This design was run with a modified .lib file in place of the original IHP SG13G2 PDK's. Gate delays, capacitances and power were changed (see the excerpt below), so these are not the results of the original IHP SG13G2. The PDK's .lef, .gds and wire RC files are unchanged.

===== config.mk =====
export PLATFORM = ihp-sg13g2
export DESIGN_NAME = leds_racer_frame_scheduler
export DESIGN_NICKNAME = d
export VERILOG_FILES = /design/src/rtl/leds_racer_pkg.sv /design/src/rtl/leds_racer_pixel_arbiter.sv /design/src/rtl/leds_racer_frame_scheduler.sv
export SDC_FILE = /design/constraint.sdc
export NUM_CORES = 1
export LEC_CHECK = 0
export BUFFER_PORTS_ARGS = -buffer_cell sg13g2_buf_2
export CAP_MARGIN = 20
export CORE_MARGIN = 20
export CORE_UTILIZATION = 45
export CTS_CLUSTER_SIZE = 7
export DETAILED_ROUTE_END_ITERATION = 8
export HOLD_SLACK_MARGIN = 0.06
export LIB_FILES = /design/modified/sg13g2_stdcell_typ_1p20V_25C.lib
export MAX_ROUTING_LAYER = Metal4
export PLACE_DENSITY = 0.65
export SYNTH_ARGS = -nofsm -noshare
export SYNTH_HDL_FRONTEND = slang
export SYNTH_SLANG_ARGS = --single-unit

===== constraint.sdc =====
create_clock -name clk -period 1.45 [get_ports clk]
set_input_delay 0.2175 -clock clk [delete_from_list [all_inputs] [get_ports clk]]
set_output_delay 0.2175 -clock clk [all_outputs]
set_load 0.1 [all_outputs]

===== src/rtl/leds_racer_pkg.sv =====
// ---------------------------------------------------------------------------
// leds_racer_pkg
// Shared types and constants for the LEDs racer strip frame scheduler.
//   - Pixel colours (GRB, brightness 0x10)
//   - player_e : player index, also the rotating-priority encoding
//   - state_e  : frame scheduler FSM state (exported on dbg_state)
// ---------------------------------------------------------------------------
package leds_racer_pkg;

  localparam logic [23:0] COL_GREEN  = 24'h100000;
  localparam logic [23:0] COL_RED    = 24'h001000;
  localparam logic [23:0] COL_BLUE   = 24'h000010;
  localparam logic [23:0] COL_YELLOW = 24'h101000;
  localparam logic [23:0] COL_EMPTY  = 24'h000000;
  localparam logic [23:0] COL_FINISH = 24'h101010;

  typedef enum logic [1:0] {
    P_GREEN  = 2'd0,
    P_RED    = 2'd1,
    P_BLUE   = 2'd2,
    P_YELLOW = 2'd3
  } player_e;

  typedef enum logic [1:0] {
    ST_IDLE  = 2'd0,
    ST_LOAD  = 2'd1,
    ST_SEND  = 2'd2,
    ST_LATCH = 2'd3
  } state_e;

  function automatic logic [23:0] player_colour(input player_e p);
    case (p)
      P_GREEN:  return COL_GREEN;
      P_RED:    return COL_RED;
      P_BLUE:   return COL_BLUE;
      default:  return COL_YELLOW;
    endcase
  endfunction

  // G -> R -> B -> Y -> G
  function automatic player_e next_prio(input player_e p);
    return player_e'(2'(p) + 2'd1);
  endfunction

endpackage


===== src/rtl/leds_racer_pixel_arbiter.sv =====
// ---------------------------------------------------------------------------
// leds_racer_pixel_arbiter
// Combinational colour selection for one LED index.
//   index  in  POS_W      LED index being coloured
//   pos    in  4 x POS_W  player positions, element 0 = green .. 3 = yellow
//   prio   in  player_e   player scanned first; scan wraps G,R,B,Y
//   colour out 24         GRB pixel value
// Optional: LEDS_RACER_FINISH_MARK_EN shows a white mark on the last LED
// when no player occupies it.
// ---------------------------------------------------------------------------
module leds_racer_pixel_arbiter
  import leds_racer_pkg::*;
#(
  parameter int MAX_POS = 109,
  parameter int POS_W   = $clog2(MAX_POS + 1)
) (
  input  logic [POS_W-1:0]      index,
  input  logic [3:0][POS_W-1:0] pos,
  input  player_e               prio,
  output logic [23:0]           colour
);

  logic       found;
  logic [1:0] p;

  always_comb begin
    colour = COL_EMPTY;
    found  = 1'b0;
    p      = 2'd0;
    // Scan players starting at prio; 2-bit add gives the wrap-around.
    for (int k = 0; k < 4; k++) begin
      p = 2'(prio) + 2'(k);
      if (!found && (pos[p] == index)) begin
        colour = player_colour(player_e'(p));
        found  = 1'b1;
      end
    end
`ifdef LEDS_RACER_FINISH_MARK_EN
    if (!found && (index == POS_W'(MAX_POS))) begin
      colour = COL_FINISH;
    end
`endif
  end

endmodule


===== src/rtl/leds_racer_frame_scheduler.sv =====
// ---------------------------------------------------------------------------
// leds_racer_frame_scheduler
// Sequences one LED-strip refresh frame: snapshot the four player positions,
// stream pixels 0..MAX_POS to the serial encoder, then hold the latch gap.
//   clk, rst        clock, asynchronous active-high reset
//   enable          1 = refresh continuously, 0 = park in IDLE after the gap
//   *_pos           player positions (sampled only in LOAD, clamped)
//   pixel_data      GRB pixel for current index (registered)
//   pixel_valid     pixel_data valid
//   pixel_ready     encoder accepts a pixel
//   frame_done      1-cycle pulse on acceptance of pixel MAX_POS
//   busy            high in LOAD/SEND/LATCH
//   dbg_state       current FSM state
// Handshake: a pixel transfers on a cycle where pixel_valid & pixel_ready;
// while valid & !ready, pixel_data and the index are held; valid never
// drops before the transfer.
// Optional: LEDS_RACER_FINISH_MARK_EN (finish mark, see pixel arbiter).
// ---------------------------------------------------------------------------
module leds_racer_frame_scheduler
  import leds_racer_pkg::*;
#(
  parameter int MAX_POS       = 109,
  parameter int LATCH_CLK_CNT = 2500,
  parameter int POS_W         = $clog2(MAX_POS + 1)
) (
  input  logic             clk,
  input  logic             rst,
  input  logic             enable,
  input  logic [POS_W-1:0] green_pos,
  input  logic [POS_W-1:0] red_pos,
  input  logic [POS_W-1:0] blue_pos,
  input  logic [POS_W-1:0] yellow_pos,
  output logic [23:0]      pixel_data,
  output logic             pixel_valid,
  input  logic             pixel_ready,
  output logic             frame_done,
  output logic             busy,
  output state_e           dbg_state
);

  localparam int               CNT_W    = $clog2(LATCH_CLK_CNT + 1);
  localparam logic [POS_W-1:0] LAST     = POS_W'(MAX_POS);
  localparam logic [CNT_W-1:0] CNT_LAST = CNT_W'(LATCH_CLK_CNT - 1);

  state_e                state_q, state_d;
  logic [POS_W-1:0]      index_q;
  logic [CNT_W-1:0]      latch_cnt_q;
  player_e               prio_q;
  logic [3:0][POS_W-1:0] snap_q, live_pos, arb_pos;
  logic [POS_W-1:0]      arb_index;
  logic [23:0]           arb_colour;
  logic                  accept, last_accept, latch_end;

  function automatic logic [POS_W-1:0] clamp(input logic [POS_W-1:0] v);
    return (v > LAST) ? LAST : v;
  endfunction

  assign live_pos    = {clamp(yellow_pos), clamp(blue_pos), clamp(red_pos), clamp(green_pos)};
  assign accept      = (state_q == ST_SEND) && pixel_ready;
  assign last_accept = accept && (index_q == LAST);
  assign latch_end   = (state_q == ST_LATCH) && (latch_cnt_q == CNT_LAST);

  // The arbiter looks one pixel ahead so pixel_data can be a register:
  // in LOAD it colours index 0 from the live (about to be snapshotted)
  // positions; in SEND it colours the index that follows the current one.
  assign arb_index = (state_q == ST_LOAD) ? '0 : index_q + 1'b1;
  assign arb_pos   = (state_q == ST_LOAD) ? live_pos : snap_q;

  leds_racer_pixel_arbiter #(
    .MAX_POS (MAX_POS),
    .POS_W   (POS_W)
  ) u_arbiter (
    .index  (arb_index),
    .pos    (arb_pos),
    .prio   (prio_q),
    .colour (arb_colour)
  );

  always_comb begin
    state_d = state_q;
    case (state_q)
      ST_IDLE:  if (enable) state_d = ST_LOAD;
      ST_LOAD:  state_d = ST_SEND;
      ST_SEND:  if (last_accept) state_d = ST_LATCH;
      ST_LATCH: if (latch_end) state_d = enable ? ST_LOAD : ST_IDLE;
      default:  state_d = ST_LATCH;
    endcase
  end

  always_ff @(posedge clk or posedge rst) begin
    if (rst) begin
      state_q     <= ST_LATCH;
      latch_cnt_q <= '0;
      index_q     <= '0;
      prio_q      <= P_GREEN;
      snap_q      <= '0;
      pixel_data  <= '0;
    end else begin
      state_q <= state_d;
      case (state_q)
        ST_LOAD: begin
          snap_q     <= live_pos;
          index_q    <= '0;
          pixel_data <= arb_colour;
        end
        ST_SEND: begin
          if (accept) begin
            if (index_q == LAST) begin
              pixel_data  <= '0;
              prio_q      <= next_prio(prio_q);
              latch_cnt_q <= '0;
            end else begin
              index_q    <= index_q + 1'b1;
              pixel_data <= arb_colour;
            end
          end
        end
        ST_LATCH: latch_cnt_q <= latch_end ? '0 : latch_cnt_q + 1'b1;
        default: ;
      endcase
    end
  end

  assign pixel_valid = (state_q == ST_SEND);
  assign frame_done  = last_accept;
  assign busy        = (state_q != ST_IDLE);
  assign dbg_state   = state_q;

endmodule


===== ihp-sg13g2_excerpts/config.mk =====
# Excerpt of ihp-sg13g2/config.mk
# A value set with ?= is a default, which the design's own settings replace.
export DONT_USE_CELLS += \
sg13g2_lgcp_1 \
sg13g2_sighold \
sg13g2_slgcp_1 \
sg13g2_dfrbp_2
export IO_PLACER_V ?= Metal2
export IO_PLACER_H ?= Metal3
export CORE_MARGIN ?= 17.5
export PLACE_DENSITY ?= 0.65
export MIN_ROUTING_LAYER    ?= Metal2
export MAX_ROUTING_LAYER    ?= Metal5

===== ihp-sg13g2_excerpts/tech.lef =====
# Excerpt of ihp-sg13g2/lef/sg13g2_tech.lef
LAYER Metal2
  TYPE ROUTING ;
  DIRECTION VERTICAL ;
  PITCH 0.48 ;
  WIDTH 0.20 ;
END Metal2
LAYER Metal3
  TYPE ROUTING ;
  DIRECTION HORIZONTAL ;
  PITCH 0.42 ;
  WIDTH 0.20 ;
END Metal3
LAYER Metal4
  TYPE ROUTING ;
  DIRECTION VERTICAL ;
  PITCH 0.48 ;
  WIDTH 0.20 ;
END Metal4
LAYER Metal5
  TYPE ROUTING ;
  DIRECTION HORIZONTAL ;
  PITCH 0.42 ;
  WIDTH 0.20 ;
END Metal5
# Excerpt of ihp-sg13g2/lef/sg13g2_stdcell.lef
SITE CoreSite
  CLASS CORE ;
  SIZE 0.48 BY 3.78 ;
END CoreSite

===== ihp-sg13g2_excerpts/setRC.tcl =====
# Excerpt of ihp-sg13g2/setRC.tcl
# kohm/um and pF/um, for estimates until the routed wires are extracted.
set_layer_rc -layer Metal2 -resistance 2.53519E-03 -capacitance 1.69121E-04
set_layer_rc -layer Metal3 -resistance 1.54329E-03 -capacitance 1.82832E-04
set_layer_rc -layer Metal4 -resistance 6.31424E-04 -capacitance 1.66454E-04
set_layer_rc -layer Metal5 -resistance 6.84051E-04 -capacitance 8.57431E-05
set_wire_rc -signal -resistance 2.07259E-03 -capacitance 1.73072E-04
set_wire_rc -clock -resistance 2.48603E-03 -capacitance 1.44812E-04

===== ihp-sg13g2_excerpts/modified/cells.lib =====
/* Modified .lib (not the original IHP SG13G2 values) */
/* An excerpt, not the whole library; the values are the modified ones that the flow read. It holds,
   for a selection of cell families, the type with the most total area after synthesis of run 1. It
   also covers part of the worst setup path after layout of run 1. Delay tables are given for some
   arcs of that path, cut to the rows and columns near its slews and loads. Of an arc's conditions,
   only those that set its delay on the path are kept. Further tables are examples, with their first
   few index points only. Everything else is left out. */
/* /design/modified/sg13g2_stdcell_typ_1p20V_25C.lib (modified) */
library (sg13g2_stdcell_typ_1p20V_25C) {
  delay_model : table_lookup;
  capacitive_load_unit (1,pf);
  leakage_power_unit : "1pW";
  time_unit : "1ns";
  voltage_unit : "1V";
  input_threshold_pct_fall : 50;
  input_threshold_pct_rise : 50;
  nom_voltage : 1.2;
  output_threshold_pct_fall : 50;
  output_threshold_pct_rise : 50;
  slew_lower_threshold_pct_fall : 20;
  slew_lower_threshold_pct_rise : 20;
  slew_upper_threshold_pct_fall : 80;
  slew_upper_threshold_pct_rise : 80;
  power_lut_template (POWER_7x7ds1) {
    variable_1 : input_transition_time;
    variable_2 : total_output_net_capacitance;
  }
  lu_table_template (TIMING_DELAY_7x7ds1) {
    variable_1 : input_net_transition;
    variable_2 : total_output_net_capacitance;
  }
  power_lut_template (passive_POWER_7x1ds1) {
    variable_1 : input_transition_time;
  }
  cell (sg13g2_a21oi_1) {
    area : 9.072;
    cell_leakage_power : 201.48;
    pin (Y) {
      direction : "output";
      function : "!((A1*A2)+B1)";
      max_capacitance : 0.3;
      timing () {
        related_pin : "A2";
        timing_sense : negative_unate;
        timing_type : combinational;
        cell_rise (TIMING_DELAY_7x7ds1) {
          index_1 ("0.0186, 0.0966");
          index_2 ("0.001, 0.0234, 0.039");
          values ( \
            "0.0357146, 0.121193, 0.179919", \
            "0.0540309, 0.142764, 0.201581" \
          );
        }
      }
    }
    pin (A1) {
      direction : "input";
      capacitance : 0.00304406;
      rise_capacitance : 0.00301578;
      fall_capacitance : 0.00307234;
    }
    pin (A2) {
      direction : "input";
      capacitance : 0.00307998;
      rise_capacitance : 0.00312678;
      fall_capacitance : 0.00303319;
    }
    pin (B1) {
      direction : "input";
      capacitance : 0.00290707;
      rise_capacitance : 0.00297829;
      fall_capacitance : 0.00283587;
    }
  }
  cell (sg13g2_and2_1) {
    area : 9.072;
    cell_leakage_power : 195.406;
    pin (X) {
      direction : "output";
      function : "(A*B)";
      max_capacitance : 0.3;
      timing () {
        related_pin : "A";
        timing_sense : positive_unate;
        timing_type : combinational;
        cell_rise (TIMING_DELAY_7x7ds1) {
          index_1 ("0.0186, 0.0966, 0.174");
          index_2 ("0.001, 0.0234");
          values ( \
            "0.0682864, 0.139134", \
            "0.101442, 0.173292", \
            "0.123199, 0.195901" \
          );
        }
      }
    }
    pin (A) {
      direction : "input";
      capacitance : 0.0019832;
      rise_capacitance : 0.00198461;
      fall_capacitance : 0.00198178;
    }
    pin (B) {
      direction : "input";
      capacitance : 0.00197817;
      rise_capacitance : 0.00201981;
      fall_capacitance : 0.00193654;
    }
  }
  cell (sg13g2_buf_1) {
    area : 7.2576;
    cell_leakage_power : 122.452;
    pin (X) {
      direction : "output";
      function : "A";
      max_capacitance : 0.3;
      timing () {
        related_pin : "A";
        timing_sense : positive_unate;
        timing_type : combinational;
        cell_rise (TIMING_DELAY_7x7ds1) {
          index_1 ("0.0186, 0.0966");
          index_2 ("0.001, 0.0234");
          values ( \
            "0.0288265, 0.0668827", \
            "0.0481251, 0.0865522" \
          );
        }
      }
    }
    pin (A) {
      direction : "input";
      capacitance : 0.00230866;
      rise_capacitance : 0.00233858;
      fall_capacitance : 0.00227873;
    }
  }
  cell (sg13g2_dfrbpq_1) {
    area : 48.9888;
    cell_leakage_power : 1031.24;
    pin (Q) {
      direction : "output";
      function : "IQ";
      max_capacitance : 0.3;
      timing () {
        related_pin : "CLK";
        timing_sense : non_unate;
        timing_type : rising_edge;
        cell_rise (TIMING_DELAY_7x7ds1) {
          index_1 ("0.0186, 0.0966");
          index_2 ("0.001, 0.0234, 0.039");
          values ( \
            "0.131302, 0.186107, 0.222492", \
            "0.162862, 0.21815, 0.254633" \
          );
        }
      }
    }
    pin (CLK) {
      direction : "input";
      capacitance : 0.00213265;
      rise_capacitance : 0.0022864;
      fall_capacitance : 0.00195328;
      internal_power () {
        rise_power (passive_POWER_7x1ds1) {
          index_1 ("0.0186, 0.0966, 0.174");
          values ( \
            "0.0150236, 0.0144983, 0.0145342" \
          );
        }
      }
    }
    pin (D) {
      direction : "input";
      capacitance : 0.00109311;
      rise_capacitance : 0.00108534;
      fall_capacitance : 0.00110088;
    }
    pin (RESET_B) {
      direction : "input";
      capacitance : 0.00391673;
      rise_capacitance : 0.00392437;
      fall_capacitance : 0.00391035;
    }
    ff (IQ,IQN) {
      clear : "RESET_B'";
      clocked_on : "CLK";
      next_state : "D";
    }
  }
  cell (sg13g2_inv_1) {
    area : 5.4432;
    cell_leakage_power : 126.006;
    pin (Y) {
      direction : "output";
      function : "!(A)";
      max_capacitance : 0.3;
      timing () {
        related_pin : "A";
        timing_sense : negative_unate;
        timing_type : combinational;
        cell_rise (TIMING_DELAY_7x7ds1) {
          index_1 ("0.0186, 0.0966");
          index_2 ("0.001, 0.0234, 0.039");
          values ( \
            "0.0129558, 0.053485, 0.0807263", \
            "0.025095, 0.0802488, 0.108575" \
          );
        }
      }
    }
    pin (A) {
      direction : "input";
      capacitance : 0.00232263;
      rise_capacitance : 0.00236455;
      fall_capacitance : 0.00228073;
    }
  }
  cell (sg13g2_mux2_1) {
    area : 18.144;
    cell_leakage_power : 263.583;
    pin (X) {
      direction : "output";
      function : "(!S*A0)+(S*A1)";
      max_capacitance : 0.3;
      timing () {
        related_pin : "A0";
        timing_sense : positive_unate;
        timing_type : combinational;
        cell_rise (TIMING_DELAY_7x7ds1) {
          index_1 ("0.0186, 0.0966, 0.174");
          index_2 ("0.001, 0.0234");
          values ( \
            "0.0427694, 0.0810001", \
            "0.0619949, 0.100406", \
            "0.0750777, 0.113972" \
          );
        }
      }
      internal_power () {
        related_pin : "S";
        rise_power (POWER_7x7ds1) {
          index_1 ("0.0186, 0.0966");
          index_2 ("0.001, 0.0234, 0.039");
          values ( \
            "0.0143413, 0.0149426, 0.0149861", \
            "0.014197, 0.0147678, 0.0148601" \
          );
        }
      }
    }
    pin (A0) {
      direction : "input";
      capacitance : 0.00250249;
      rise_capacitance : 0.00254071;
      fall_capacitance : 0.00246427;
    }
    pin (A1) {
      direction : "input";
      capacitance : 0.00259615;
      rise_capacitance : 0.00263421;
      fall_capacitance : 0.00255809;
    }
    pin (S) {
      direction : "input";
      capacitance : 0.00454528;
      rise_capacitance : 0.00458693;
      fall_capacitance : 0.00450363;
    }
  }
  cell (sg13g2_nand2_1) {
    area : 7.2576;
    cell_leakage_power : 157.616;
    pin (Y) {
      direction : "output";
      function : "!(A*B)";
      max_capacitance : 0.3;
    }
    pin (A) {
      direction : "input";
      capacitance : 0.00253962;
      rise_capacitance : 0.00257632;
      fall_capacitance : 0.00250291;
    }
    pin (B) {
      direction : "input";
      capacitance : 0.00262075;
      rise_capacitance : 0.00272451;
      fall_capacitance : 0.00251698;
    }
  }
  cell (sg13g2_nand2b_1) {
    area : 9.072;
    pin (Y) {
      direction : "output";
      function : "!(!A_N*B)";
      max_capacitance : 0.3;
      timing () {
        related_pin : "B";
        timing_sense : negative_unate;
        timing_type : combinational;
        cell_fall (TIMING_DELAY_7x7ds1) {
          index_1 ("0.0186, 0.0966, 0.174");
          index_2 ("0.001, 0.0234");
          values ( \
            "0.0344484, 0.12058", \
            "0.0556639, 0.152849", \
            "0.0686376, 0.180936" \
          );
        }
      }
    }
    pin (A_N) {
      direction : "input";
      capacitance : 0.00197312;
      rise_capacitance : 0.00199945;
      fall_capacitance : 0.00194679;
    }
    pin (B) {
      direction : "input";
      capacitance : 0.00266233;
      rise_capacitance : 0.00276646;
      fall_capacitance : 0.0025582;
    }
  }
  cell (sg13g2_nor2_1) {
    area : 7.2576;
    cell_leakage_power : 134.336;
    pin (Y) {
      direction : "output";
      function : "!(A+B)";
      max_capacitance : 0.3;
    }
    pin (A) {
      direction : "input";
      capacitance : 0.00276702;
      rise_capacitance : 0.00274108;
      fall_capacitance : 0.00279295;
    }
    pin (B) {
      direction : "input";
      capacitance : 0.00265634;
      rise_capacitance : 0.00272342;
      fall_capacitance : 0.00258926;
    }
  }
  cell (sg13g2_nor3_2) {
    area : 16.3296;
    pin (Y) {
      direction : "output";
      function : "!(A+B+C)";
      max_capacitance : 0.6;
      timing () {
        related_pin : "B";
        timing_sense : negative_unate;
        timing_type : combinational;
        cell_rise (TIMING_DELAY_7x7ds1) {
          index_1 ("0.0186, 0.0966, 0.174");
          index_2 ("0.001, 0.0468");
          values ( \
            "0.0465822, 0.193964", \
            "0.0642554, 0.214911", \
            "0.0747396, 0.233766" \
          );
        }
      }
    }
    pin (A) {
      direction : "input";
      capacitance : 0.00524132;
      rise_capacitance : 0.00518146;
      fall_capacitance : 0.00530118;
    }
    pin (B) {
      direction : "input";
      capacitance : 0.00523414;
      rise_capacitance : 0.00523264;
      fall_capacitance : 0.00523563;
    }
    pin (C) {
      direction : "input";
      capacitance : 0.00507038;
      rise_capacitance : 0.00522627;
      fall_capacitance : 0.00491449;
    }
  }
  cell (sg13g2_o21ai_1) {
    area : 9.072;
    cell_leakage_power : 276.075;
    pin (Y) {
      direction : "output";
      function : "!((A1+A2)*B1)";
      max_capacitance : 0.3;
      timing () {
        related_pin : "A1";
        timing_sense : negative_unate;
        timing_type : combinational;
        cell_fall (TIMING_DELAY_7x7ds1) {
          index_1 ("0.0186, 0.0966");
          index_2 ("0.001, 0.0234");
          values ( \
            "0.0329033, 0.100383", \
            "0.0519807, 0.125354" \
          );
        }
      }
      internal_power () {
        related_pin : "B1";
        rise_power (POWER_7x7ds1) {
          index_1 ("0.0186, 0.0966, 0.174");
          index_2 ("0.001, 0.0234");
          values ( \
            "0.00210589, 0.0027445", \
            "0.00191518, 0.002451", \
            "0.00209956, 0.00227113" \
          );
        }
      }
    }
    pin (A1) {
      direction : "input";
      capacitance : 0.00306811;
      rise_capacitance : 0.0031524;
      fall_capacitance : 0.00298382;
    }
    pin (A2) {
      direction : "input";
      capacitance : 0.00303995;
      rise_capacitance : 0.00321006;
      fall_capacitance : 0.00286983;
    }
    pin (B1) {
      direction : "input";
      capacitance : 0.00292076;
      rise_capacitance : 0.00300265;
      fall_capacitance : 0.00283887;
    }
  }
  cell (sg13g2_or2_1) {
    area : 9.072;
    cell_leakage_power : 198.768;
    pin (X) {
      direction : "output";
      function : "(A+B)";
      max_capacitance : 0.3;
    }
    pin (A) {
      direction : "input";
      capacitance : 0.00209844;
      rise_capacitance : 0.00209041;
      fall_capacitance : 0.00210646;
    }
    pin (B) {
      direction : "input";
      capacitance : 0.00195255;
      rise_capacitance : 0.00199662;
      fall_capacitance : 0.00190848;
    }
  }
  cell (sg13g2_or4_1) {
    area : 14.5152;
    pin (X) {
      direction : "output";
      function : "(A+B+C+D)";
      max_capacitance : 0.3;
      timing () {
        related_pin : "B";
        timing_sense : positive_unate;
        timing_type : combinational;
        cell_fall (TIMING_DELAY_7x7ds1) {
          index_1 ("0.0186, 0.0966");
          index_2 ("0.001, 0.0234, 0.039");
          values ( \
            "0.183138, 0.270941, 0.31259", \
            "0.20993, 0.29789, 0.339723" \
          );
        }
      }
    }
    pin (A) {
      direction : "input";
      capacitance : 0.00219967;
      rise_capacitance : 0.00221087;
      fall_capacitance : 0.00218848;
    }
    pin (B) {
      direction : "input";
      capacitance : 0.00212258;
      rise_capacitance : 0.00215241;
      fall_capacitance : 0.00209275;
    }
    pin (C) {
      direction : "input";
      capacitance : 0.00209473;
      rise_capacitance : 0.00213806;
      fall_capacitance : 0.00205141;
    }
    pin (D) {
      direction : "input";
      capacitance : 0.00202495;
      rise_capacitance : 0.00211358;
      fall_capacitance : 0.00193631;
    }
  }
  cell (sg13g2_tielo) {
    area : 7.2576;
    cell_leakage_power : 107.019;
    pin (L_LO) {
      direction : "output";
      function : "0";
    }
  }
  cell (sg13g2_xor2_1) {
    area : 14.5152;
    cell_leakage_power : 303.1;
    pin (X) {
      direction : "output";
      function : "(A^B)";
      max_capacitance : 0.3;
      timing () {
        related_pin : "B";
        timing_sense : positive_unate;
        timing_type : combinational;
        when : "!A";
        cell_rise (TIMING_DELAY_7x7ds1) {
          index_1 ("0.0186, 0.0966");
          index_2 ("0.001, 0.0234");
          values ( \
            "0.0658757, 0.178945", \
            "0.0934349, 0.208416" \
          );
        }
      }
    }
    pin (A) {
      direction : "input";
      capacitance : 0.00396424;
      rise_capacitance : 0.00401142;
      fall_capacitance : 0.00391705;
    }
    pin (B) {
      direction : "input";
      capacitance : 0.00354357;
      rise_capacitance : 0.00359957;
      fall_capacitance : 0.00348757;
    }
  }
}

(results with the modified .lib)
======== Word-level counts from Yosys, hierarchy flattened ========
Index checks and enable logic that the tools add are counted.
word-level totals
  flip-flop bits (word level) ............. 75
  input bits .............................. 32
  output and inout bits ................... 29
  word-level logic and storage cells ...... 107
cells by class
  $add $sub $neg .......................... 5
  magnitude comparators ................... 8
  equal/unequal tests ..................... 23
  mux-type cells .......................... 40
  reduce and logical (&&, ||, !) cells .... 22
operators with widths
  kind                   number
  $pmux 21 s3            4
  $mux 24                5
  $mux 7                 11
  $bmux 7 s2             4
  $pmux 24 s2            1
  $mux 12                3
  $eq 7x7->1             4
  $gt 7x7->1 const B     4
  $mux 28                1
  $pmux 12 s2            1
  $mux 21                1
  $pmux 7 s2             1
  $add 12x1->12 const B  1
  $eq 12x12->1 const B   1
  $eq 2x2->1 const B     6
  $lt 2x3->1 const B     4
  $reduce_and 3->1       4
  $eq 2x1->1 const B     5
  $logic_not 2->1        5
  $pmux 2 s4             1
  $add 7x1->7 const B    1
  $eq 7x7->1 const B     1
  $logic_and 1x1->1      6
  $mux 2                 3
  8 further kinds        20

======== Logic depth before layout (Yosys ltp) ========
Gate-level depths: netlist of run 1.
  depth after elaboration ................. 19
  depth in mapped cells ................... 14
  mapped depth without buffers ............ 11

======== Modules after synthesis ========
A second synthesis of run 1 with hierarchy kept.
second synthesis, totals
  cells, all modules ...................... 503
  area, all modules ....................... 8,144.9 µm²
modules (own cells, without submodules)
  module                      instances  cells each  area an instance (µm²)  seq. area each (µm²)
  leds_racer_frame_scheduler  1          352         6,176.3                 3,674.2
  leds_racer_pixel_arbiter    1          151         1,968.6                 0.0

======== Least setup slack after synthesis of run 1 ========
Ideal clock, no wire load.
  path type ............................... register to register
  start point ............................. reg state_q[1] (netlist: dbg_state[1])
  end point ............................... reg latch_cnt_q[8]
  library setup time ...................... 0.098 ns
  arrival time ............................ 1.422 ns
  data required time ...................... 1.352 ns
  slack ................................... -0.070 ns
  cell stages (with the launch flop) ...... 12
  buffers on the path ..................... 2
  clock period less this slack ............ 1.520 ns
  path through ............................ dfrbpq_1 buf_2 inv_1 nand2_1 nor4_2 and2_1 buf_1 o21ai_1 nor3_2 nand3_1 xor2_1 nor2_1
between the ends
  longest elaborated chain between the ends .. 4
  elaborated cells on any way between the ends .. 10
  classes of those cells .................. 4 x eq/ne; 2 x mux; 4 x reduce/logical
RTL lines
  item                                                    RTL line                                                                                               source
  start, declared                                         leds_racer_frame_scheduler.sv:45                                                                       state_e state_q, state_d;
  start signal, assigned                                  leds_racer_frame_scheduler.sv:99                                                                       state_q <= state_d;
  $eq 2x2->1, on equally long branches                    leds_racer_frame_scheduler.sv:61, leds_racer_frame_scheduler.sv:100, leds_racer_frame_scheduler.sv:59
  $logic_and 1x1->1, on equally long branches             leds_racer_frame_scheduler.sv:61, leds_racer_frame_scheduler.sv:59
  $mux 12 / $ne 2x1->1 (equally long branches)            n/a
  $pmux 12 s2 / $reduce_and 3->1 (equally long branches)  n/a
  end signal, assigned                                    leds_racer_frame_scheduler.sv:118                                                                      ST_LATCH: latch_cnt_q <= latch_end ? '0 : latch_cnt_q + 1'b1;
  end, declared                                           leds_racer_frame_scheduler.sv:47                                                                       logic [CNT_W-1:0] latch_cnt_q;
Several ways; a longest one is shown, not always the timed one.
A chain may end at the register's enable or synchronous reset.

======== Worst setup path in the final report of run 1 ========
  start point ............................. reg state_q[1] (netlist: dbg_state[1])
  end point ............................... reg pixel_data[4]
between the ends
  longest elaborated chain between the ends .. 18
  elaborated cells on any way between the ends .. 36
  classes of those cells .................. 7 x eq/ne; 20 x mux; 9 x reduce/logical
RTL lines
  item                          RTL line                                                                                               source
  $eq 2x1->1                    leds_racer_frame_scheduler.sv:66, leds_racer_frame_scheduler.sv:67, leds_racer_frame_scheduler.sv:100
  $mux 28                       n/a
  $bmux 7 s2                    leds_racer_pixel_arbiter.sv:33                                                                         if (!found && (pos[p] == index)) begin
  $mux 7 (not written as such)  leds_racer_pixel_arbiter.sv:33
  $eq 7x7->1                    leds_racer_pixel_arbiter.sv:33
  $mux 1                        leds_racer_pixel_arbiter.sv:33
  $logic_not 1->1               leds_racer_pixel_arbiter.sv:33
  $logic_and 1x1->1             leds_racer_pixel_arbiter.sv:33
  [2 not listed]                n/a
  $logic_and 1x1->1             leds_racer_pixel_arbiter.sv:33
  $mux 1                        leds_racer_pixel_arbiter.sv:33
  $logic_not 1->1               leds_racer_pixel_arbiter.sv:33
  $logic_and 1x1->1             leds_racer_pixel_arbiter.sv:33
  $mux 24                       leds_racer_pixel_arbiter.sv:33
  $mux 24                       leds_racer_frame_scheduler.sv:108                                                                      if (index_q == LAST) begin
  $mux 24                       leds_racer_frame_scheduler.sv:107                                                                      if (accept) begin
  $pmux 24 s2                   leds_racer_frame_scheduler.sv:100                                                                      case (state_q)
  end signal, assigned          leds_racer_frame_scheduler.sv:104                                                                      pixel_data <= arb_colour;
  end signal, assigned          leds_racer_frame_scheduler.sv:114                                                                      pixel_data <= arb_colour;
  end, declared                 leds_racer_frame_scheduler.sv:33                                                                       output logic [23:0] pixel_data,
Several ways; a longest one is shown, not always the timed one. The select of a mux whose other input is x is not followed.

======== Use of the excerpt's cells after synthesis of run 1 ========
instances and area
  cell type         number  area of all instances (µm²)
  dfrbpq_1          54      2,645.4
  mux2_1            34      616.9
  o21ai_1           46      417.3
  xor2_1            25      362.9
  a21oi_1           34      308.4
  nor2_1            33      239.5
  buf_1             32      232.2
  inv_1             37      201.4
  nand2_1           26      188.7
  and2_1            12      108.9
  nand2b_1          8       72.6
  or2_1             7       63.5
  nor3_2            3       49.0
  or4_1             1       14.5
  tielo             1       7.3
  other types (20)  149     1,940.8
  total             502     7,469.3

======== Cell delays on the worst setup path of the routed design of run 1 ========
Loads are pin plus wire capacitance. Wire resistance can move a delay away from a plain table lookup.
launch
  path type ............................... register to register
  launch clock arrival .................... 0.1233 ns
arc by arc
  cell type  timing arc  edge in and out  wire delay to the input (ns)  input transition (ns)  load (pF)  arc delay (ns)
  dfrbpq_1   CLK to Q    rise to rise     0.0000                        0.0267                 0.0066     0.1482
  buf_1      A to X      rise to rise     0.0000                        0.0312                 0.0154     0.0563
  nand2b_1   B to Y      rise to fall     0.0003                        0.0410                 0.0066     0.0628
  buf_2      A to X      fall to fall     0.0000                        0.0476                 0.0364     0.0704
  buf_1      A to X      fall to fall     0.0004                        0.0397                 0.0367     0.0847
  a21oi_1    A2 to Y     fall to rise     0.0003                        0.0690                 0.0048     0.0623
  a22oi_1    A2 to Y     rise to fall     0.0000                        0.0449                 0.0090     0.0605
  a21oi_1    A2 to Y     fall to rise     0.0001                        0.0516                 0.0082     0.0714
  xor2_1     B to X      rise to rise     0.0001                        0.0615                 0.0040     0.0964
  nand3_1    C to Y      rise to fall     0.0000                        0.0559                 0.0069     0.0965
  or4_1      B to X      fall to fall     0.0000                        0.0758                 0.0176     0.2679
  nor3_2     B to Y      fall to rise     0.0003                        0.0918                 0.0068     0.0823
  o21ai_1    A1 to Y     rise to fall     0.0001                        0.0602                 0.0058     0.0580
  a221oi_1   A2 to Y     fall to rise     0.0001                        0.0393                 0.0028     0.0931
at the end point
  arrival time ............................ 1.4361 ns
  data required time ...................... 1.4652 ns
  slack ................................... 0.0291 ns

(results with the modified .lib)
==> impl_metrics.tcl, run 1 <==
set metrics [dict create \
    cts_max_level 3 \
    grt_pass1_vias 3762 \
    drtAntennaViolNets 0 \
    mostFrequentLayoutCells "buf_1 (65), buf_2 (50), dfrbpq_1 (49)" \
    period_needed_ps 1420 \
    first_pass_iters 4 \
    r2r_slack_ps 30 \
    fp.coreArea_mm2 0.0160 \
    routed_wirelength_um 16500 \
    synth_xor_xnor_area_share_pct 8.94 \
    placed_area_mm2 0.00789 \
    ir_drop_v 0.00527 \
    num-fill-cells 975 \
    synthMuxAreaShare_pct 10.3 \
    power.density_mw_per_mm2 508 \
    cts_root_buf "buf_4" \
    synthSimpleGateAreaFrac_pct 19.3 \
    cts_sinks 54 \
    slew_violations 0 \
    drive_gt1_share_pct 12.8 \
    wl_per_cell_um 27.5 \
    start_util_pct 46.6 \
    grt_pass1_wl_um 24500 \
    synthToLayoutAreaGrowth_pct 10.5 \
    syn_avg_cell_area_um2 14.9 \
    fin_crit_sh_pct 98.0 \
    path_class "flop to flop" \
    seq_area_mm2 0.00265 \
    drcViolationCount 0 \
    synth_comb_area_leader "simple AND/OR/NAND/NOR gates" \
    clkSlewWorstSetupHoldPaths_ps 30 \
    crit_required_ps 1470 \
    r2r-start "dbg_state[1]$_DFFE_PP1P_" \
    netlist_area_mm2 0.00747 \
    max_slew_margin_pct 92.8 \
    cts_tree "built" \
    track_usage_pct 10.5 \
    skew_ps 5.05 \
    min_to "dbg_state[0]$_DFFE_PP1P_" \
    cp_max_fo 8 \
    numCtsBuffers 9 \
    end_kind "flop" \
    grt-ovfl-total 0 \
    r2r_end "pixel_data[4]$_DFFE_PP0P_" \
    synth_compound_area_share_pct 17.2 \
    worstPathArrival_ps 1440 \
    vias 3860 \
    cts_buffer_depth 2 \
    dp_hpwl_um 13200 \
    fin_nets 632 \
    p_leak_uw 0.939 \
    synthCells 502 \
    ys_seq_area_share_pct 35.4 \
    yosysWarningCount 1 \
    ctsHoldBuffers 0 \
    antenna_found_initial 0 \
    hold_path.class "primary input to flop" \
    numPortBuffers 39 \
    final_common_cell "buf_1" \
    num_io_pins 61 \
    yosysUniqueCellTypes 35 \
    die-width_um 169 \
    fp.dieH_um 169 \
    tightest_slew_ps 181 \
    r2r.worst_path.cells 13 \
    setup_viol 0 \
    place.gp.congestion 0.599 \
    crit_path_start "dbg_state[1]$_DFFE_PP1P_" \
    holdPathStages 2 \
    whs_ps 191 \
    rows 33 \
    status "finished, final reports clean" \
    min_from "enable" \
    clock_latency_ps 130 \
    cap_viol_max_count 0 \
    final_area_mm2 0.00825 \
    diodes 0 \
    ys_ff_latch 54 \
    multi_input_area_mm2 0.00417 \
    tap-cell-count 0 \
    start_kind "flop" \
    grt_max_degree 9 \
    drv_fanout 0 \
    finalHoldViolCount 0 \
    viasPerCell 6.43 \
    max_freq_mhz 704 \
    drtIter0Drc 187 \
    dieArea_mm2 0.0285 \
    synthFlopType "dfrbpq_1" \
]
[state kept, by name, summed over array words and instances, names as in the netlist]
| signal | cells |
|---|---|
| snap_q | 28 |
| prio_q | 2 |
| latch_cnt_q | 12 |
| dbg_state | 2 |
| pixel_data | 3 |
| index_q | 7 |
[through the flow]
| step | utilization, % | cells | setup TNS [ps] | setup WS (ps) | power [uW] |
|---|---|---|---|---|---|
| 2_1_floorplan | - | 522 | 0 | 63.1 | 3420 |
| 3_3_place_gp | 49.2 | 565 | 0 | 21.7 | 3510 |
| 3_5_place_dp | 49.2 | 565 | -3.03 | -3.03 | 3520 |
| 4_1_cts | 50.2 | 578 | 0 | 29.8 | 4190 |
| 5_1_grt | 51.4 | 600 | -56.1 | -22.3 | 4330 |
| 6_report | 51.4 | 600 | 0 | 29.1 | 4190 |
[logic make-up after synthesis]
family          count (synthesis)
other cells                     1
mux                            38
simple gates                  154
compound gates                125
flops                          54
xor+xnor                       46
buf+inv                        84
[where the power goes]
part,switching [uW],internal (uW)
Clock,295,381
Sequential,74.6,2880
Combinational,313,249
[worst max path at each step]
stage	end	slack (ps)	cells past startpoint
2_1_floorplan	latch_cnt_q[8]$_DFFE_PP0P_	60	11
3_3_place_gp	pixel_data[20]$_DFFE_PP0P_	20	12
3_5_place_dp	pixel_data[4]$_DFFE_PP0P_	-3	9
4_1_cts	pixel_data[4]$_DFFE_PP0P_	30	11
5_1_grt	pixel_data[4]$_DFFE_PP0P_	-20	11
6_report	pixel_data[4]$_DFFE_PP0P_	30	13
[metal layers]
metal   wire length, um  part of all wire, %  track usage [%]
Metal5                0                    0                -
Metal4              513                  3.1            0.161
Metal3             7090                   43             11.8
Metal2             8900                   54             19.2
[layout make-up]
| class | instances | area share, % |
|---|---|---|
| flip-flops and latches | 54 | 32.2 |
| repair buffers | 114 | 11.2 |
| clock buffers | 11 | 1.76 |
| inverters | 37 | 2.46 |
| tie cells | 21 | 1.85 |
| multi-input cells | 363 | 50.5 |
[cell usage after synthesis (7+ instances only)]
library cell	number	area, um^2
a21o_1	20	254
a21oi_1	34	308
a22oi_1	16	174
and2_1	12	109
and3_1	7	88.9
buf_1	32	232
dfrbpq_1	54	2650
inv_1	37	201
mux2_1	34	617
nand2_1	26	189
nand2b_1	8	72.6
nand3_1	17	154
nand3b_1	11	140
nand4_1	11	120
nor2_1	33	240
nor3_1	8	72.6
o21ai_1	46	417
or2_1	7	63.5
xnor2_1	21	305
xor2_1	25	363
[repair_timing]
| item | CTS | global route |
|---|---|---|
| gates resized for setup | 1 | 9 |
| setup buffers | 2 | 22 |
| setup endpoints to repair | 3 | 3 |
| pin swaps | 1 | 14 |
| cloned | 0 | 0 |
[worst max-delay path, stage by stage (launching register included)]
cell and delay, ps:
dfrbpq_1 150, buf_1 60, nand2b_1 60, buf_2 70, buf_1 80, a21oi_1 60, a22oi_1 60, a21oi_1 70
xor2_1 100, nand3_1 100, or4_1 270, nor3_2 80, o21ai_1 60, a221oi_1 90
No activity file was read; power rests on OpenSTA's default activity.
==> inputs of run 2 (changes only) <==
--- a/config.mk
+++ b/config.mk
@@ -7,2 +7,3 @@
 export LEC_CHECK = 0
+export ABC_AREA = 1
 export BUFFER_PORTS_ARGS = -buffer_cell sg13g2_buf_2
--- a/constraint.sdc
+++ b/constraint.sdc
@@ -3,2 +3,2 @@
 set_output_delay 0.2175 -clock clk [all_outputs]
-set_load 0.1 [all_outputs]
+set_load 0.05 [all_outputs]
(results with the modified .lib)
==> impl_metrics.tcl, run 2 <==
set metrics [dict create \
    fp.coreArea_mm2 0.0160 \
    place_inst 678 \
    track_usage_pct 10.0 \
    fin_crit_sh_pct 91.7 \
    mostFrequentLayoutCells "nor2_1 (176), nor3_1 (75), inv_1 (69)" \
    drv_fanout 0 \
    drcViolationCount 0 \
    clock_latency_ps 130 \
    grt_pass1_wl_um 24000 \
    synthCells 615 \
    dieArea_mm2 0.0285 \
    largest_reg_flops 28 \
    slowest_delay_ps 170 \
    vias 3865 \
    start_util_pct 46.6 \
    tap-cell-count 0 \
    place.gp.congestion 0.644 \
    final_common_cell "nor2_1" \
    tightest_slew_ps 210 \
    dp_hpwl_um 12300 \
    drtIter0Drc 146 \
    crit_buf_inv 4 \
    hold_path.class "flop to flop" \
    top_regs "snap_q x28, latch_cnt_q x12, index_q x7" \
    skew_ps 2.60 \
    grt-ovfl-total 0 \
    synthFlopType "dfrbpq_1" \
    fp.dieH_um 169 \
    synth.largest_area_cell "dfrbpq_1" \
    crit_required_ps 1480 \
    setup_tns_ps 0 \
    cp_slowest_cell "dfrbpq_1" \
    synth_area_leaders "dfrbpq_1 (35%), nor2_1 (17%), nor3_1 (9.5%)" \
    numCtsBuffers 9 \
    num_io_pins 61 \
    synth.top_cell.area_share_pct 35.4 \
    critical-path-top-delay-family "simple AND/OR/NAND/NOR gates" \
    cts_buffer_depth 2 \
    numPortBuffers 39 \
    syn_avg_cell_area_um2 12.2 \
    grt_pass1_vias 3979 \
    end_kind "flop" \
    ys_seq_area_share_pct 35.4 \
    period_needed_ps 1330 \
    start_kind "flop" \
    cap_viol_max_count 0 \
    cts_max_level 3 \
    crit_chain "inv_2, nand2_2, buf_4, buf_1, nor2_1, nor2b_1, nor3_1, nor3_1, a21oi_1, xnor2_1, nor3_2, nand2_1, nor2_2, nand3_1, a21oi_2, nor2b_2, inv_2" \
    ys_ff_latch 54 \
    fin_cells 695 \
    power_uw 4180 \
    finalHoldViolCount 0 \
    netlist_area_mm2 0.00748 \
    top_register "snap_q" \
    power.density_mw_per_mm2 514 \
    cts_sinks 54 \
    wl_per_cell_um 21.4 \
    antenna_found_initial 0 \
    slew_violations 0 \
    routed_wirelength_um 14900 \
    rsz0062_at_grt "no" \
    ir_drop_v 0.00670 \
    drtAntennaViolNets 0 \
    synthToLayoutAreaGrowth_pct 8.58 \
    rows 33 \
    yosysUniqueCellTypes 31 \
    max_slew_margin_pct 91.6 \
    cp_max_fo 8 \
    cts_root_buf "buf_4" \
    r2r_slack_ps 120 \
    viasPerCell 5.56 \
    max_freq_mhz 752 \
    clkSlewWorstSetupHoldPaths_ps 30 \
    die-width_um 169 \
    seq_area_mm2 0.00265 \
    cts_tree "built" \
    setup_viol 0 \
    status "finished, final reports clean" \
    num-fill-cells 1009 \
    diodes 0 \
    yosysWarningCount 1 \
    first_pass_iters 4 \
    synthTopCellsByCount "nor2_1 (176), nor3_1 (78), inv_1 (69)" \
    grt_max_degree 9 \
    fin_nets 727 \
    ctsHoldBuffers 0 \
    drive_gt1_share_pct 14.4 \
    worstPathArrival_ps 1360 \
    synth_most_common_cell "nor2_1" \
    path_class "flop to flop" \
    multi_input_area_mm2 0.00395 \
    p_leak_uw 0.940 \
]
[run 2: cell count changes after synthesis, sizes merged, moves of 20 or more]
cell   before  now
a21o       20    0
inv        37   81
mux2       34    6
nor2       34  185
nor2b       1   35
nor3       11   83
o21ai      46   12
xor2       25    1
[run 2: logic make-up after synthesis]
kind of cell              count (synthesis)  synth area share (%)
other                                     1                0.0970
muxes                                     6                  1.45
xor gates and xnor gates                 21                  4.07
AOI/OAI and AO/OA                        60                  7.76
buffers and inverters                   122                  12.2
and+or+nand+nor                         351                  39.0
DFF                                      54                  35.4
[run 2: layout make-up]
cell class,instances,area share [%]
Sequential cell,54,32.6
Timing Repair Buffer,90,9.33
Clock buffer,11,1.79
Multi-Input combinational cell,438,48.6
Inverter,81,5.83
Tie cell,21,1.88
[run 2: repair_timing]
action | CTS | global route
setup buffers | 0 | 6
gates resized for setup | 0 | 8
setup endpoints to repair | 0 | 3
[run 2: worst min-delay path: cells and delay by family, from the launching register on]
| family | cells | cell delay (ps) |
|---|---|---|
| flip-flops | 1 | 140 |
| AND/OR/NAND/NOR | 1 | 20 |
| AO/OA/AOI/OAI | 1 | 30 |
[run 2: metrics by stage]
| step | util (%) | setup WS [ps] | hold slack, ps | area [um^2] |
|---|---|---|---|---|
| after floorplan | - | 215 | 202 | 7630 |
| after global placement | 49.1 | 119 | 209 | 7870 |
| after detailed placement | 49.1 | 102 | 211 | 7870 |
| after CTS | 50.0 | 85.7 | 218 | 8020 |
| after global routing | 50.6 | 9.34 | 228 | 8120 |
| final | 50.6 | 120 | 218 | 8120 |
[run 2: layer usage]
metal	global-route usage (%)	routed length [um]
Metal2	18.4	8450
Metal3	11.1	6150
Metal4	0.305	257
Metal5	-	0
[run 2: worst paths after layout]
| path | from | to | cells past startpoint |
|---|---|---|---|
| min in group asynchronous | rst | latch_cnt_q[3]$_DFFE_PP0P_ | 2 |
| hold reg to reg | latch_cnt_q[5]$_DFFE_PP0P_ | latch_cnt_q[5]$_DFFE_PP0P_ | 2 |
| setup reg to reg | dbg_state[0]$_DFFE_PP1P_ | pixel_data[4]$_DFFE_PP0P_ | 17 |
| setup / recovery | dbg_state[0]$_DFFE_PP1P_ | pixel_data[4]$_DFFE_PP0P_ | 17 |
| hold / removal | latch_cnt_q[5]$_DFFE_PP0P_ | latch_cnt_q[5]$_DFFE_PP0P_ | 2 |
| max in group asynchronous | rst | snap_q[13]$_DFF_PP0_ | 4 |
[run 2: report_power, final]
| part | internal [uW] | switching [uW] | total [uW] |
|---|---|---|---|
| combinational | 289 | 378 | 668 |
| sequential | 2800 | 36.1 | 2840 |
| clock | 381 | 294 | 675 |
==> inputs of run 3 (changes only) <==
CORE_MARGIN = unset   (was 20)
(results with the modified .lib)
==> impl_metrics.tcl, run 3 (synthesized netlist as in run 2, its figures left out) <==
set metrics [dict create \
    status "finished, final reports clean" \
    period_needed_ps 1340 \
    drv_fanout 0 \
    path_class "flop to flop" \
    cts_sinks 54 \
    place.gp.congestion 0.637 \
    fin_util_pct 50.6 \
    power.density_mw_per_mm2 515 \
    max_freq_mhz 745 \
    critical-path-top-delay-family "simple AND/OR/NAND/NOR gates" \
    numCtsBuffers 9 \
    final_common_cell "nor2_1" \
    setup_viol 0 \
    grt_max_degree 9 \
    start_kind "flop" \
    synthToLayoutAreaGrowth_pct 8.41 \
    crit_chain "nand3_1, buf_1, buf_1, nor3_2, nand2_2, inv_4, nor2_2, nor3_2, xor2_1, nor3_2, nand2_1, nor3_2, inv_1, nor3_1, nor2_2, a21oi_2, nor2b_2, inv_2" \
    cap_viol_max_count 0 \
    cp_slowest_cell "dfrbpq_1" \
    r2r_slack_ps 110 \
    diodes 0 \
    p_leak_uw 0.939 \
    grt_pass1_wl_um 24400 \
    antenna_found_initial 0 \
    clock_latency_ps 120 \
    hold_path.class "flop to flop" \
    first_pass_iters 4 \
    end_kind "flop" \
    crit_top_cell "nor3_2" \
    fin_nets 727 \
    clkSlewWorstSetupHoldPaths_ps 30 \
    cts_root_buf "buf_4" \
    ctsHoldBuffers 0 \
    max_slew_margin_pct 91.1 \
    slew_violations 0 \
    grt-ovfl-total 0 \
    fp.dieH_um 164 \
    skew_ps 2.84 \
    numPortBuffers 39 \
    dieArea_mm2 0.0269 \
    tightest_slew_ps 222 \
    power_uw 4180 \
    mostFrequentLayoutCells "nor2_1 (174), nor3_1 (75), inv_1 (69)" \
    drtAntennaViolNets 0 \
    start_util_pct 46.6 \
    finalHoldViolCount 0 \
    rows 33 \
    largest_reg_flops 28 \
    ir_drop_v 0.00597 \
    routed_wirelength_um 14800 \
    crit_buf_inv 5 \
    track_usage_pct 10.8 \
    dp_hpwl_um 12200 \
    drcViolationCount 0 \
    crit_required_ps 1480 \
    cp_max_fo 5 \
    die-width_um 164 \
    final_area_mm2 0.00811 \
    cts_buffer_depth 2 \
    cts_max_level 3 \
    drtIter0Drc 175 \
    drive_gt1_share_pct 14.5 \
    wl_per_cell_um 21.3 \
    vias 3883 \
    cts_tree "built" \
    tap-cell-count 0 \
    num-fill-cells 1022 \
    rsz0062_at_grt "yes" \
    grt_pass1_vias 3973 \
    worstPathArrival_ps 1380 \
    top_register "snap_q" \
    slowest_delay_ps 190 \
    num_io_pins 61 \
    fin_crit_sh_pct 92.6 \
    fp.coreArea_mm2 0.0160 \
    top_regs "snap_q x28, latch_cnt_q x12, index_q x7" \
    placed_area_mm2 0.00789 \
    viasPerCell 5.59 \
]
run 3: cell types whose count changed in the layout (fill, tap and decap cells not counted):
cell,delta
buf_2,+2
dfrbpq_2,+1
nor2b_1,+1
nand2_1,-1
nor2_1,-2
a21oi_2,-2
dfrbpq_1,-1
buf_4,-2
a21oi_1,+2
nand2_2,+1
nor2_2,+2
nor2b_2,-1
run 3: cell type report:
class	count	area (um^2)	area share (%)
inverter	81	474	5.84
multi-input combinational	438	3950	48.6
clock buffer	11	145	1.79
tie	21	152	1.88
sequential	54	2650	32.6
timing repair buffer	90	748	9.21
run 3: tightest hold or removal path: cells and delay by family, from the launching register on:
family           cells  cell delay, ps
AO/OA/AOI/OAI        1              30
AND/OR/NAND/NOR      1              20
flip-flops           1             140
run 3: where the power goes:
part	internal (uW)	switching, uW	total (uW)
Combinational	294	378	672
Sequential	2800	36.0	2840
Clock	381	290	672
Total	3470	704	4180
run 3: stage by stage:
step,hold slack (ps),worst slack [ps],setup TNS [ps],cells
CTS,220,44.3,0,689
finish,221,107,0,695
floorplan,202,215,0,635
detailed placement,214,63.4,0,678
global route,231,-9.10,-14.4,695
global placement,214,94.4,0,678
run 3: path summary, 6_finish.rpt:
path / startpoint / end / cells after the start
min in group asynchronous: rst / dbg_state[1]$_DFFE_PP1P_ / 2
hold reg to reg: latch_cnt_q[2]$_DFFE_PP0P_ / latch_cnt_q[2]$_DFFE_PP0P_ / 2
max in group asynchronous: rst / snap_q[11]$_DFF_PP0_ / 5
setup / recovery: index_q[0]$_DFFE_PP0P_ / pixel_data[4]$_DFFE_PP0P_ / 18
hold / removal: latch_cnt_q[2]$_DFFE_PP0P_ / latch_cnt_q[2]$_DFFE_PP0P_ / 2
setup reg to reg: index_q[0]$_DFFE_PP0P_ / pixel_data[4]$_DFFE_PP0P_ / 18
run 3: timing repair:
action	4_1_cts	5_1_grt
endpoints found under the setup margin	0	3
setup buffers	0	6
gates resized for setup	0	7
run 3: layer usage:
metal   wire [um]  track usage (%)
Metal2       8270             20.6
Metal3       6080             11.5
Metal4        430                0
Metal5          0                -
